**config.mk**
```make
export PLATFORM = asap7
export DESIGN_NAME = perceptron_mac_flat
export DESIGN_NICKNAME = d
export VERILOG_FILES = /design/src/rtl/perceptron_mac_if.sv /design/src/rtl/perceptron_mac.sv /design/src/flat_wrapper.sv
export SDC_FILE = /design/constraint.sdc
export NUM_CORES = 1
export LEC_CHECK = 0
export ABC_AREA = 1
export BUFFER_PORTS_ARGS = -buffer_cell BUFx2_ASAP7_75t_R
export CORE_UTILIZATION = 52
export CORNER = TC
export DETAILED_ROUTE_END_ITERATION = 8
export HOLD_SLACK_MARGIN = 10.0
export PLACE_DENSITY = 0.71
export SLEW_MARGIN = 0
export SYNTH_ARGS = -nofsm -noshare
export SYNTH_HDL_FRONTEND = slang
export SYNTH_SLANG_ARGS = --single-unit
```
**constraint.sdc**
```tcl
# times in ps, capacitances in fF
create_clock -name clk -period 1100 [get_ports clk]
set_input_delay 220 -clock clk [delete_from_list [all_inputs] [get_ports clk]]
set_output_delay 220 -clock clk [all_outputs]
set_load 3 [all_outputs]
```
**src/rtl/perceptron_mac_if.sv**
```systemverilog
// perceptron_mac_if
//   Handshake bundle for the perceptron classifier.
//   Weight-load channel : wld_valid/wld_ready, wld_class, wld_feat, wld_shift, wld_sign
//   Feature input       : in_valid/in_ready, in_feat (feature i at [i*FEAT_W +: FEAT_W])
//   Result output       : out_valid/out_ready, out_class, out_score (signed)
//   master = producer of weights/features and consumer of results; slave = the classifier.
interface perceptron_mac_if #(
  parameter int FEAT_W  = 4,
  parameter int N_FEAT  = 7,
  parameter int FIDX_W  = 3,
  parameter int CLS_W   = 4,
  parameter int SHIFT_W = 3,
  parameter int ACC_W   = 16
);
  logic                       wld_valid;
  logic                       wld_ready;
  logic [CLS_W-1:0]           wld_class;
  logic [FIDX_W-1:0]          wld_feat;
  logic [SHIFT_W-1:0]         wld_shift;
  logic                       wld_sign;
  logic                       in_valid;
  logic                       in_ready;
  logic [N_FEAT*FEAT_W-1:0]   in_feat;
  logic                       out_valid;
  logic                       out_ready;
  logic [CLS_W-1:0]           out_class;
  logic [ACC_W-1:0]           out_score;

  modport master (
    output wld_valid, wld_class, wld_feat, wld_shift, wld_sign,
    output in_valid, in_feat, out_ready,
    input  wld_ready, in_ready, out_valid, out_class, out_score
  );

  modport slave (
    input  wld_valid, wld_class, wld_feat, wld_shift, wld_sign,
    input  in_valid, in_feat, out_ready,
    output wld_ready, in_ready, out_valid, out_class, out_score
  );
endinterface

```
**src/rtl/perceptron_mac.sv**
```systemverilog
// perceptron_mac
//   Sequential multi-class perceptron. One feature vector is scored against N_CLASS rows of
//   shift-only weights (+/-2^k) by a single shift/add datapath stepping class x feature, one
//   term per cycle. The strictly greatest score wins, so ties go to the lowest class index.
// Ports
//   clk  : clock, all state on rising edge
//   rst  : synchronous active-high reset (also clears the weight regfile)
//   bus  : perceptron_mac_if.slave -- weight-load, feature-input and result handshakes
module perceptron_mac #(
  parameter int FEAT_W  = 4,
  parameter int N_FEAT  = 7,
  parameter int FIDX_W  = 3,
  parameter int N_CLASS = 10,
  parameter int CLS_W   = 4,
  parameter int SHIFT_W = 3,
  parameter int ACC_W   = 16
) (
  input  logic              clk,
  input  logic              rst,
  perceptron_mac_if.slave   bus
);
  typedef enum logic [1:0] {
    IDLE = 2'd0,
    CALC = 2'd1,
    DONE = 2'd2
  } state_t;

  localparam logic signed [ACC_W-1:0] SCORE_MIN = {1'b1, {(ACC_W-1){1'b0}}};

  state_t                    state_r;
  logic [SHIFT_W-1:0]        wshift_r [N_CLASS][N_FEAT];
  logic                      wsign_r  [N_CLASS][N_FEAT];
  logic [N_FEAT*FEAT_W-1:0]  feat_r;
  logic [CLS_W-1:0]          cls_r;
  logic [CLS_W-1:0]          best_cls_r;
  logic [CLS_W-1:0]          out_class_r;
  logic [FIDX_W-1:0]         fi_r;
  logic signed [ACC_W-1:0]   acc_r;
  logic signed [ACC_W-1:0]   best_r;
  logic signed [ACC_W-1:0]   out_score_r;
  logic                      in_ready_r;
  logic                      wld_ready_r;
  logic                      out_valid_r;

  logic [FEAT_W-1:0]         fval_s;
  logic [SHIFT_W-1:0]        sh_s;
  logic                      sg_s;
  logic signed [ACC_W-1:0]   mag_s;
  logic signed [ACC_W-1:0]   term_s;
  logic signed [ACC_W-1:0]   acc_n_s;
  logic                      win_s;
  logic                      wr_en_s;

  assign bus.wld_ready = wld_ready_r;
  assign bus.in_ready  = in_ready_r;
  assign bus.out_valid = out_valid_r;
  assign bus.out_class = out_class_r;
  assign bus.out_score = out_score_r;

  // Shared datapath: one signed shift term per cycle plus the running-sum compare
  always_comb begin
    fval_s  = feat_r[fi_r*FEAT_W +: FEAT_W];
    sh_s    = wshift_r[cls_r][fi_r];
    sg_s    = wsign_r[cls_r][fi_r];
    mag_s   = ACC_W'(fval_s) << sh_s;
    if (sg_s) begin
      term_s = -mag_s;
    end else begin
      term_s = mag_s;
    end
    acc_n_s = acc_r + term_s;
    win_s   = (acc_n_s > best_r);
    // Out-of-range rows/columns are silently dropped
    wr_en_s = bus.wld_valid & wld_ready_r
            & (32'(bus.wld_class) < 32'(N_CLASS))
            & (32'(bus.wld_feat) < 32'(N_FEAT));
  end

  // Weight regfile: cleared to +1 on reset, written only while idle
  always_ff @(posedge clk) begin
    if (rst) begin
      for (int c = 0; c < N_CLASS; c++) begin
        for (int f = 0; f < N_FEAT; f++) begin
          wshift_r[c][f] <= {SHIFT_W{1'b0}};
          wsign_r[c][f]  <= 1'b0;
        end
      end
    end else if (wr_en_s) begin
      wshift_r[bus.wld_class][bus.wld_feat] <= bus.wld_shift;
      wsign_r[bus.wld_class][bus.wld_feat]  <= bus.wld_sign;
    end
  end

  // Control FSM with registered handshake outputs and result registers
  always_ff @(posedge clk) begin
    if (rst) begin
      state_r     <= IDLE;
      in_ready_r  <= 1'b1;
      wld_ready_r <= 1'b1;
      out_valid_r <= 1'b0;
      out_class_r <= {CLS_W{1'b0}};
      out_score_r <= {ACC_W{1'b0}};
      feat_r      <= {(N_FEAT*FEAT_W){1'b0}};
      cls_r       <= {CLS_W{1'b0}};
      fi_r        <= {FIDX_W{1'b0}};
      acc_r       <= {ACC_W{1'b0}};
      best_r      <= {ACC_W{1'b0}};
      best_cls_r  <= {CLS_W{1'b0}};
    end else begin
      case (state_r)
        IDLE: begin
          if (bus.in_valid) begin
            feat_r      <= bus.in_feat;
            cls_r       <= {CLS_W{1'b0}};
            fi_r        <= {FIDX_W{1'b0}};
            acc_r       <= {ACC_W{1'b0}};
            best_r      <= SCORE_MIN;
            best_cls_r  <= {CLS_W{1'b0}};
            in_ready_r  <= 1'b0;
            wld_ready_r <= 1'b0;
            state_r     <= CALC;
          end
        end
        CALC: begin
          if (fi_r == FIDX_W'(N_FEAT-1)) begin
            acc_r <= {ACC_W{1'b0}};
            fi_r  <= {FIDX_W{1'b0}};
            if (win_s) begin
              best_r     <= acc_n_s;
              best_cls_r <= cls_r;
            end
            if (cls_r == CLS_W'(N_CLASS-1)) begin
              // Publish the final winner directly, including this last row's update
              out_class_r <= win_s ? cls_r : best_cls_r;
              out_score_r <= win_s ? acc_n_s : best_r;
              out_valid_r <= 1'b1;
              state_r     <= DONE;
            end else begin
              cls_r <= cls_r + CLS_W'(1);
            end
          end else begin
            acc_r <= acc_n_s;
            fi_r  <= fi_r + FIDX_W'(1);
          end
        end
        DONE: begin
          if (bus.out_ready) begin
            out_valid_r <= 1'b0;
            in_ready_r  <= 1'b1;
            wld_ready_r <= 1'b1;
            state_r     <= IDLE;
          end
        end
        default: begin
          out_valid_r <= 1'b0;
          in_ready_r  <= 1'b1;
          wld_ready_r <= 1'b1;
          state_r     <= IDLE;
        end
      endcase
    end
  end
endmodule

```
**src/flat_wrapper.sv**
```systemverilog
// flat-port wrapper written by rule: the top's interface ports become plain ports
module perceptron_mac_flat 
#(
  parameter int FEAT_W  = 4,
  parameter int N_FEAT  = 7,
  parameter int FIDX_W  = 3,
  parameter int N_CLASS = 10,
  parameter int CLS_W   = 4,
  parameter int SHIFT_W = 3,
  parameter int ACC_W   = 16
)
  (clk, rst, bus_wld_valid, bus_wld_class, bus_wld_feat, bus_wld_shift, bus_wld_sign, bus_in_valid, bus_in_feat, bus_out_ready, bus_wld_ready, bus_in_ready, bus_out_valid, bus_out_class, bus_out_score);
  perceptron_mac_if #(.FEAT_W(FEAT_W), .N_FEAT(N_FEAT), .FIDX_W(FIDX_W), .CLS_W(CLS_W), .SHIFT_W(SHIFT_W), .ACC_W(ACC_W)) bus_i ();
  input  logic clk;
  input  logic rst;
  input wire logic [$bits(bus_i.wld_valid)-1:0] bus_wld_valid;
  input wire logic [$bits(bus_i.wld_class)-1:0] bus_wld_class;
  input wire logic [$bits(bus_i.wld_feat)-1:0] bus_wld_feat;
  input wire logic [$bits(bus_i.wld_shift)-1:0] bus_wld_shift;
  input wire logic [$bits(bus_i.wld_sign)-1:0] bus_wld_sign;
  input wire logic [$bits(bus_i.in_valid)-1:0] bus_in_valid;
  input wire logic [$bits(bus_i.in_feat)-1:0] bus_in_feat;
  input wire logic [$bits(bus_i.out_ready)-1:0] bus_out_ready;
  output wire logic [$bits(bus_i.wld_ready)-1:0] bus_wld_ready;
  output wire logic [$bits(bus_i.in_ready)-1:0] bus_in_ready;
  output wire logic [$bits(bus_i.out_valid)-1:0] bus_out_valid;
  output wire logic [$bits(bus_i.out_class)-1:0] bus_out_class;
  output wire logic [$bits(bus_i.out_score)-1:0] bus_out_score;
  assign bus_i.wld_valid = bus_wld_valid;
  assign bus_i.wld_class = bus_wld_class;
  assign bus_i.wld_feat = bus_wld_feat;
  assign bus_i.wld_shift = bus_wld_shift;
  assign bus_i.wld_sign = bus_wld_sign;
  assign bus_i.in_valid = bus_in_valid;
  assign bus_i.in_feat = bus_in_feat;
  assign bus_i.out_ready = bus_out_ready;
  assign bus_wld_ready = bus_i.wld_ready;
  assign bus_in_ready = bus_i.in_ready;
  assign bus_out_valid = bus_i.out_valid;
  assign bus_out_class = bus_i.out_class;
  assign bus_out_score = bus_i.out_score;
  perceptron_mac #(.FEAT_W(FEAT_W), .N_FEAT(N_FEAT), .FIDX_W(FIDX_W), .N_CLASS(N_CLASS), .CLS_W(CLS_W), .SHIFT_W(SHIFT_W), .ACC_W(ACC_W)) u_core (.clk(clk), .rst(rst), .bus(bus_i));
endmodule
```
== Word level (Yosys, flattened, before mapping) ==
Memories as Yosys holds them, arrays and structs flattened. A register that Yosys moved wholly into a read port is not among the register bits.
Index checks and enable logic that the tools add are counted.

* Flip-flop bits (word level): 95
* Bits in latches: 0
* Bits in writable memories: 280
* ROM bits: 0
* Input port bits: 44
* Output and inout port bits: 23
* Logic and storage cells: 110
* Memories kept: 2

* Add/subtract/negate cells: 4
* Multipliers: 0
* Div/mod/pow operators: 0
* Order comparisons: 6
* Equality and inequality tests: 9
* Shift operators: 2
* Mux-type cells: 56
* Bitwise operators: 7
* Reductions and logical operators: 13

{| class="wikitable"
|+ Memory list
! memory !! depth !! width !! rd ports !! clocked after memory_dff !! wr ports !! line !! RTL
|-
| u_core.wshift_r || 10 || 21 || 1 || 1 || 10 || perceptron_mac.sv:31 || <nowiki>logic [SHIFT_W-1:0] wshift_r [N_CLASS][N_FEAT];</nowiki>
|-
| u_core.wsign_r || 10 || 7 || 1 || 1 || 10 || perceptron_mac.sv:32 || <nowiki>logic wsign_r [N_CLASS][N_FEAT];</nowiki>
|}

{| class="wikitable"
|+ Operators with widths
! cell !! number
|-
| two-way mux 16 bit || 6
|-
| case mux 16 bit (2 select lines) || 2
|-
| two-way mux 21 bit || 3
|-
| two-way mux 4 bit || 11
|-
| variable part select 28 x 6 -> 4 bit || 1
|-
| two-way mux 7 bit || 3
|-
| OR reduction 21 bit || 1
|-
| adder 16 bit || 1
|-
| greater-than comparator 16 bit || 1
|-
| negator 16 bit || 1
|-
| case mux 4 bit (2 select lines) || 2
|-
| << shifter 4 x 3 -> 16 bit || 1
|-
| two-way mux 3 bit || 5
|-
| two-way mux 1 bit || 12
|-
| AND reduction 4 bit || 3
|-
| binary-select mux 3 bit (select 3 bit) || 1
|-
| demux 3 bit (select 3 bit) || 1
|-
| AND reduction 3 bit || 3
|-
| greater-or-equal comparator 4 bit, second input constant || 2
|-
| two-way mux 2 bit || 4
|-
| NOT 3 -> 4 bit || 2
|-
| OR reduction 7 bit || 1
|-
| != test 2 bit, second input constant || 3
|-
| case mux 1 bit (3 select lines) || 2
|-
| 20 further kinds || 25
|}

== Logic depth before layout (Yosys ltp) ==
Gate-level depths: netlist (run 1).

* Depth after elaboration: 12
* Mapped depth: 40
* Mapped depth without buffers: 35

== Least setup slack after synthesis (run 1) ==
OpenSTA, ideal clock, no wires.

* Path type: reg2reg
* From: register with a tool-made name
* To: register u_core.best_cls_r[0]
* Library setup time: 21.3 ps
* Data arrival time: 876.3 ps
* Required time: 1078.7 ps
* Slack: 202.4 ps
* Stages on the path, launching flop included: 36
* Buffers on the path: 6
* Clock period less this slack: 897.6 ps
* Cells stage by stage: DFFHQNx1 BUFx6f INVx3 BUFx3 BUFx4f BUFx2 AO21x1 AO21x1 AO21x1 AO21x1 NOR2x1 OAI21x1 NAND2x1 OAI21x1 BUFx3 NOR2x1 NOR2x1 AO21x1 FAx1 INVx1 FAx1 INVx1 AOI21x1 OAI21x1 NAND3x2 NAND2x1 XOR2x2 XOR2x1 NAND2x1 NOR2x1 NAND2x2 NAND2x2 BUFx12f NAND3x1 NAND2x1 OAI21x1

{| class="wikitable"
|+ RTL lines
! element !! line !! RTL
|-
| end signal, assigned || perceptron_mac.sv:108 || <nowiki>best_cls_r <= {CLS_W{1'b0}};</nowiki>
|-
| end signal, assigned || perceptron_mac.sv:118 || <nowiki>best_cls_r <= {CLS_W{1'b0}};</nowiki>
|-
| end signal, assigned || perceptron_mac.sv:130 || <nowiki>best_cls_r <= cls_r;</nowiki>
|-
| end, declared || perceptron_mac.sv:35 || <nowiki>logic [CLS_W-1:0] best_cls_r;</nowiki>
|}

==> results of run 1 <==
[what timing repair did]
item,in CTS,in global routing
setup endpoints to repair,0,38
setup buffers,0,1
hold endpoints to repair,0,0
[stage by stage]
| step | setup slack, ps | instance area (µm²) | total power (W) | utilization, % |
|---|---|---|---|---|
| after floorplan | 202.4 | 326.3 | 0.0008442 | - |
| after global placement | 62.44 | 324.2 | 0.0008716 | 52.20 |
| after detailed placement | 55.89 | 324.4 | 0.0008774 | 52.23 |
| after CTS | 49.21 | 334.3 | 0.001184 | 53.82 |
| after global routing | 1.031 | 334.5 | 0.001215 | 53.85 |
| final | 29.92 | 334.5 | 0.001185 | 53.85 |
[area by class of cell]
cell class / count / area (µm²) / area share, %
Clock inverter: 8 / 1.531 / 0.4577
Sequential cell: 379 / 110.6 / 33.06
Timing Repair Buffer: 112 / 9.681 / 2.895
Multi-Input combinational cell: 1652 / 178.7 / 53.42
Inverter: 458 / 20.28 / 6.064
Tap cell: 184 / 5.365 / 1.604
Clock buffer: 31 / 8.369 / 2.502
[Yosys cell counts, drive strengths merged (15+ instances only)]
library cell	n	area share, %
NAND3	51	2.6
BUF	207	5.2
INV	458	6.2
OAI21	198	7.1
DFFHQN	379	34
OA21	94	2.9
XOR2	22	1.1
NOR2	155	4.3
OR3	15	0.40
NAND2	245	6.7
AO32	285	10
NOR3	21	1.0
OA211	29	1.0
AND2	53	1.4
AOI21	256	9.2
AO21	164	4.4
AND3	33	0.88
[metal layers]
metal	routed length [µm]	vias to the layer above
M1	-	9086
M2	2555	13092
M3	3937	1353
M4	667	134
M5	117	0
M6	0	0
M7	0	-
[power by group through the flow]
stage	clock (W)	combinational (W)	sequential [W]
finish	0.000319	0.000443	0.000424
CTS	0.000319	0.000440	0.000425
global route	0.000331	0.000461	0.000423
detailed placement	0	0.000439	0.000439
global placement	0	0.000433	0.000439
floorplan	0	0.000407	0.000437
[worst min-delay path, cell delays in order, from the launching register on]
cell and delay, ps:
DFFHQNx1 49, INVx1 10, AO32x1 19
[logic make-up (layout without fill, tap and decap cells)]
family	after synthesis	count (layout)	share of synthesized area (%)
DFF	379	379	33.87
xor gates and xnor gates	23	23	1.139
AOI/OAI and AO/OA	1045	1045	35.75
buffers and inverters	665	609	11.38
and+or+nand+nor	577	577	17.54
adders and majority gates	7	7	0.3262
[path summary, 6_finish.rpt]
| check | slack, ps | end |
|---|---|---|
| worst max-delay path | 30 | u_core.best_cls_r[0]$_SDFFE_PP0P_ |
| worst min-delay path | 63 | u_core.wshift_r[3][14]$_SDFFCE_PN0P_ |
| worst max register to register | 30 | u_core.best_cls_r[0]$_SDFFE_PP0P_ |
| worst min register to register | 63 | u_core.wshift_r[3][14]$_SDFFCE_PN0P_ |
[sequential cells by signal (all words and copies together), names as in the netlist, 16 cells and up, named ones only]
| signal | flops |
|---|---|
| u_core.wshift_r | 210 |
| u_core.wsign_r | 70 |
| u_core.feat_r | 28 |
| u_core.acc_r | 16 |
| u_core.best_r | 16 |
| u_core.bus.out_score | 16 |
==> impl_results.md, run 1 <==
* Flop pwr share at 35.7%
* Drt pass-1 iters at 4
* DRT iter0 DRCs at 607
* Worst slew pin tran at 277.1 ps
* Final Max Tran Viols at 0
* Max clock buf depth at 3
* GR Util M3 at 26.94%
* FFs w/ async S/R, synth at 0%
* Syn Std Cell Area at 326.3 µm²
* Kind of critical path: register to register
* Hold Path Cell Cnt at 2
* Placer Congestion at 0.5912
* Setup TNS at 0 ps
* Leak at 291.6 nW
* CP delay by family, top: simple AND/OR/NAND/NOR gates
* Most utilized layer in the global route result: M3
* TritonCTS buffer count at 22
* CTS resizes at 0
* Final Cycle Share at 97.28%
* Worst vdd ir at 1513 µV
* CTS tree: done
* Largest net degree at the start of global routing at 87
* Critical Path End Type: register
* Global-route wire length before repair at 11.25 mm
* CP max stage delay at 83 ps
* Fillers at 3146
* Sink Count at 379
* Final hold slack at 63.22 ps
* Die outline width at 27.05 µm
* Outcome: completed
* Ys flop type: DFFHQNx1
* Proportion of layout cells with a drive suffix above 1 at 14.81%
* Row cnt at 92
* Cell count along the critical path at 30
* GRT overflow at 0
* Area delta synth->final at 2.493%
* PortBufs at 66
* DP Wirelength at 4.965 mm
* Power per cell area at 3544 mW/mm²
* Die height at 27.05 µm
* Via/cell ratio at 8.380
* Clock power share at 26.9%
* Sequential fraction of the synthesis area at 33.87%
* Clock slew seen by the registers of the worst setup and hold paths at 21 ps
* CP required at 1174 ps
* Clock latency on the worst-skew pair at 96 ps
* Routed len/inst at 2.577 µm
* Syn Inst Count at 2696
* H-tree depth at 1
* Final hold vios at 0
* I/O pins at 67
* Post-synthesis sequential element count at 379
* Sw Ratio at 38.24%
* Post-route DRC at 0
* Net Sw Power at 0.0004533 W
* GR Layer Usage M2 at 25.78%
* Die area at 731.8 µm²
* DR vias at 23665
* Max-cap check violation count at 0
* Cells on worst reg2reg path at 30
* WP buf/inv at 4
* Final #Nets at 2671
* Non-filler cells, final at 2824
* Synth warn at 4
* Initial core utilization at 52.54%
* Cell variety after synth at 43
* RSZ-0062 raised after global routing: no
* Slew margin rel. at 13.40%
* Maximum clock frequency at 934.5 MHz
* Post-CTS Hold Buffers at 0
* CTS root buffer: BUFx8
* Mapped Avg Cell Area at 0.1210 µm²
* Worst min-delay path startpoint: u_core.wshift_r[3][14]$_SDFFCE_PN0P_
* Crit path max fanout at 86
* Worst Path Arrival at 1144 ps
* Worst Clk Skew at 11.16 ps
* Detailed Route WL at 7.278 mm
* Dpl cells at 2784
* Tmin final at 1070 ps
* Final setup fails at 0
* Worst path slowest cell: DFFHQNx3
* CP startpoint kind: register
* Commonest non-fill, non-tap cell in the layout: INVx1
* Comb power frac at 37.4%
* Ant diodes at 0
* Final ANT Viol Nets at 0
* Most frequent cells in the layout: INVx1 (447), DFFHQNx1 (377), AO32x1 (285), AOI21x1 (256), NAND2x1 (235)
* Internal at 0.0007317 W
* Worst hold path class: register to register
* Vias in the first global route at 21627
* M4 usage at 1.819%
* Synth Net Count at 2742
* Core Footprint at 621.1 µm²
* Total track usage at 11.70%
No activity file was read; power rests on OpenSTA's default activity.
==> run 2: changes to the inputs <==
Settings changed: CELL_PAD_IN_SITES_DETAIL_PLACEMENT from default to 1, CELL_PAD_IN_SITES_GLOBAL_PLACEMENT from default to 1, CORE_UTILIZATION 52 to 49, PLACE_DENSITY 0.71 to default, PLACE_DENSITY_LB_ADDON from default to 0.1.
==> impl_results.md, run 2 (synthesis gave the netlist of run 1 again) <==
* Ant diodes at 0
* Routed len/inst at 2.777 µm
* Worst Path Arrival at 1138 ps
* Worst slew pin tran at 285.0 ps
* Clock slew seen by the registers of the worst setup and hold paths at 16 ps
* Worst hold path class: register to register
* Sink Count at 379
* H-tree depth at 1
* Area delta synth->final at 3.462%
* Leak at 294.7 nW
* Worst vdd ir at 1689 µV
* Critical Path End Type: register
* Largest net degree at the start of global routing at 71
* Final Cycle Share at 96.58%
* Total track usage at 12.45%
* Global-route wire length before repair at 12.34 mm
* CP delay by family, top: simple AND/OR/NAND/NOR gates
* CP required at 1176 ps
* Die outline width at 27.81 µm
* CTS tree: done
* I/O pins at 67
* GR Layer Usage M2 at 27.14%
* DR vias at 23760
* PortBufs at 66
* Final hold vios at 0
* Final setup fails at 0
* GR Util M3 at 29.27%
* Maximum clock frequency at 941.3 MHz
* Largest regs: u_core.wshift_r x210, u_core.wsign_r x70, u_core.feat_r x28
* Proportion of layout cells with a drive suffix above 1 at 15.45%
* Tmin final at 1062 ps
* Outcome: completed
* Commonest non-fill, non-tap cell in the layout: INVx1
* Post-CTS Hold Buffers at 0
* Kind of critical path: register to register
* Crit path max fanout at 43
* TritonCTS buffer count at 23
* CP startpoint kind: register
* CP max stage delay at 88 ps
* Placer Congestion at 0.5782
* Final ANT Viol Nets at 0
* Final Max Tran Viols at 0
* Power per cell area at 3590 mW/mm²
* Max clock buf depth at 3
* Core Footprint at 660.7 µm²
* Drt pass-1 iters at 5
* Post-route DRC at 0
* Final #Nets at 2692
* Die height at 27.81 µm
* Max-cap check violation count at 0
* CTS root buffer: BUFx8
* Slew margin rel. at 10.94%
* Final worst slack at 37.60 ps
* Pre-CTS setup slack at -13.61 ps
* Detailed Route WL at 8.049 mm
* Die area at 773.2 µm²
* DRT iter0 DRCs at 574
* Max reg flops at 210
* Row cnt at 95
* Via/cell ratio at 8.199
* GRT overflow at 0
* Initial core utilization at 49.39%
* Worst path slowest cell: DFFHQNx3
* Final Util at 51.10%
* DP Wirelength at 5.584 mm
* Most utilized layer in the global route result: M3
* Top reg by flops: u_core.wshift_r
* WP buf/inv at 8
* M4 usage at 1.238%
* Vias in the first global route at 22610
* Total Power at 0.001212 W
* Clock latency on the worst-skew pair at 101 ps
* Most frequent cells in the layout: INVx1 (447), DFFHQNx1 (377), AO32x1 (285), AOI21x1 (256), NAND2x1 (235)
* Worst Clk Skew at 13.85 ps
-- run 2: changes by cell type in the layout (fill, tap and decap cells not counted), sizes merged --
| cell | delta |
|---|---|
| BUF | +25 |
| CKINVDC | -1 |
| INV | -4 |
-- run 2: area by class of cell --
cell class | instances | area [µm²]
clock inverters | 3 | 0.8894
inverters | 458 | 20.30
clock buffers | 36 | 8.777
repair buffers | 132 | 11.49
flip-flops and latches | 379 | 110.6
multi-input cells | 1652 | 178.7
well taps | 238 | 6.940
fillers | 4550 | 323.1
-- run 2: power by group --
group / internal, W / switching [W]
Sequential: 0.000418 / 0.00000690
Clock: 0.000168 / 0.000151
Combinational: 0.000166 / 0.000302
Total: 0.000752 / 0.000460
-- run 2: worst paths after layout --
kind | from | end | slack [ps] | depth (start not counted)
hold reg to reg | u_core.wsign_r[4][6]$_SDFFCE_PN0P_ | u_core.wsign_r[4][6]$_SDFFCE_PN0P_ | 63 | 2
hold / removal | u_core.wsign_r[4][6]$_SDFFCE_PN0P_ | u_core.wsign_r[4][6]$_SDFFCE_PN0P_ | 63 | 2
setup / recovery | register | u_core.best_cls_r[0]$_SDFFE_PP0P_ | 38 | 34
setup reg to reg | register | u_core.best_cls_r[0]$_SDFFE_PP0P_ | 38 | 34
-- run 2: repair_timing --
| item | CTS | global route |
|---|---|---|
| gates resized for setup | 1 | 0 |
| setup buffers | 2 | 17 |
| pin swaps | 1 | 5 |
| endpoints found under the setup margin | 38 | 38 |
| hold endpoints to repair | 0 | 0 |
-- run 2: per-layer routing --
layer  part of all wire, %  wire length [µm]
M7                       0                 0
M2                      36              2930
M6                       0                 0
M5                     2.3               187
M4                     6.0               479
M3                      55              4452
-- run 2: per-stage QoR --
step / hold WS, ps / cells / instance area [µm²] / setup TNS, ps
after detailed placement: 63.38 / 2840 / 326.0 / -453.5
after global routing: 64.71 / 2898 / 337.6 / -0.3125
after global placement: 62.36 / 2838 / 325.7 / -45.78
final: 63.25 / 2898 / 337.6 / 0
after CTS: 63.35 / 2881 / 335.9 / 0
after floorplan: 61.58 / 2696 / 326.3 / 0
-- run 2: worst min-delay path, cell delays in order, from the launching register on --
cell	delay [ps]
DFFHQNx1	48
INVx1	10
AO32x1	19
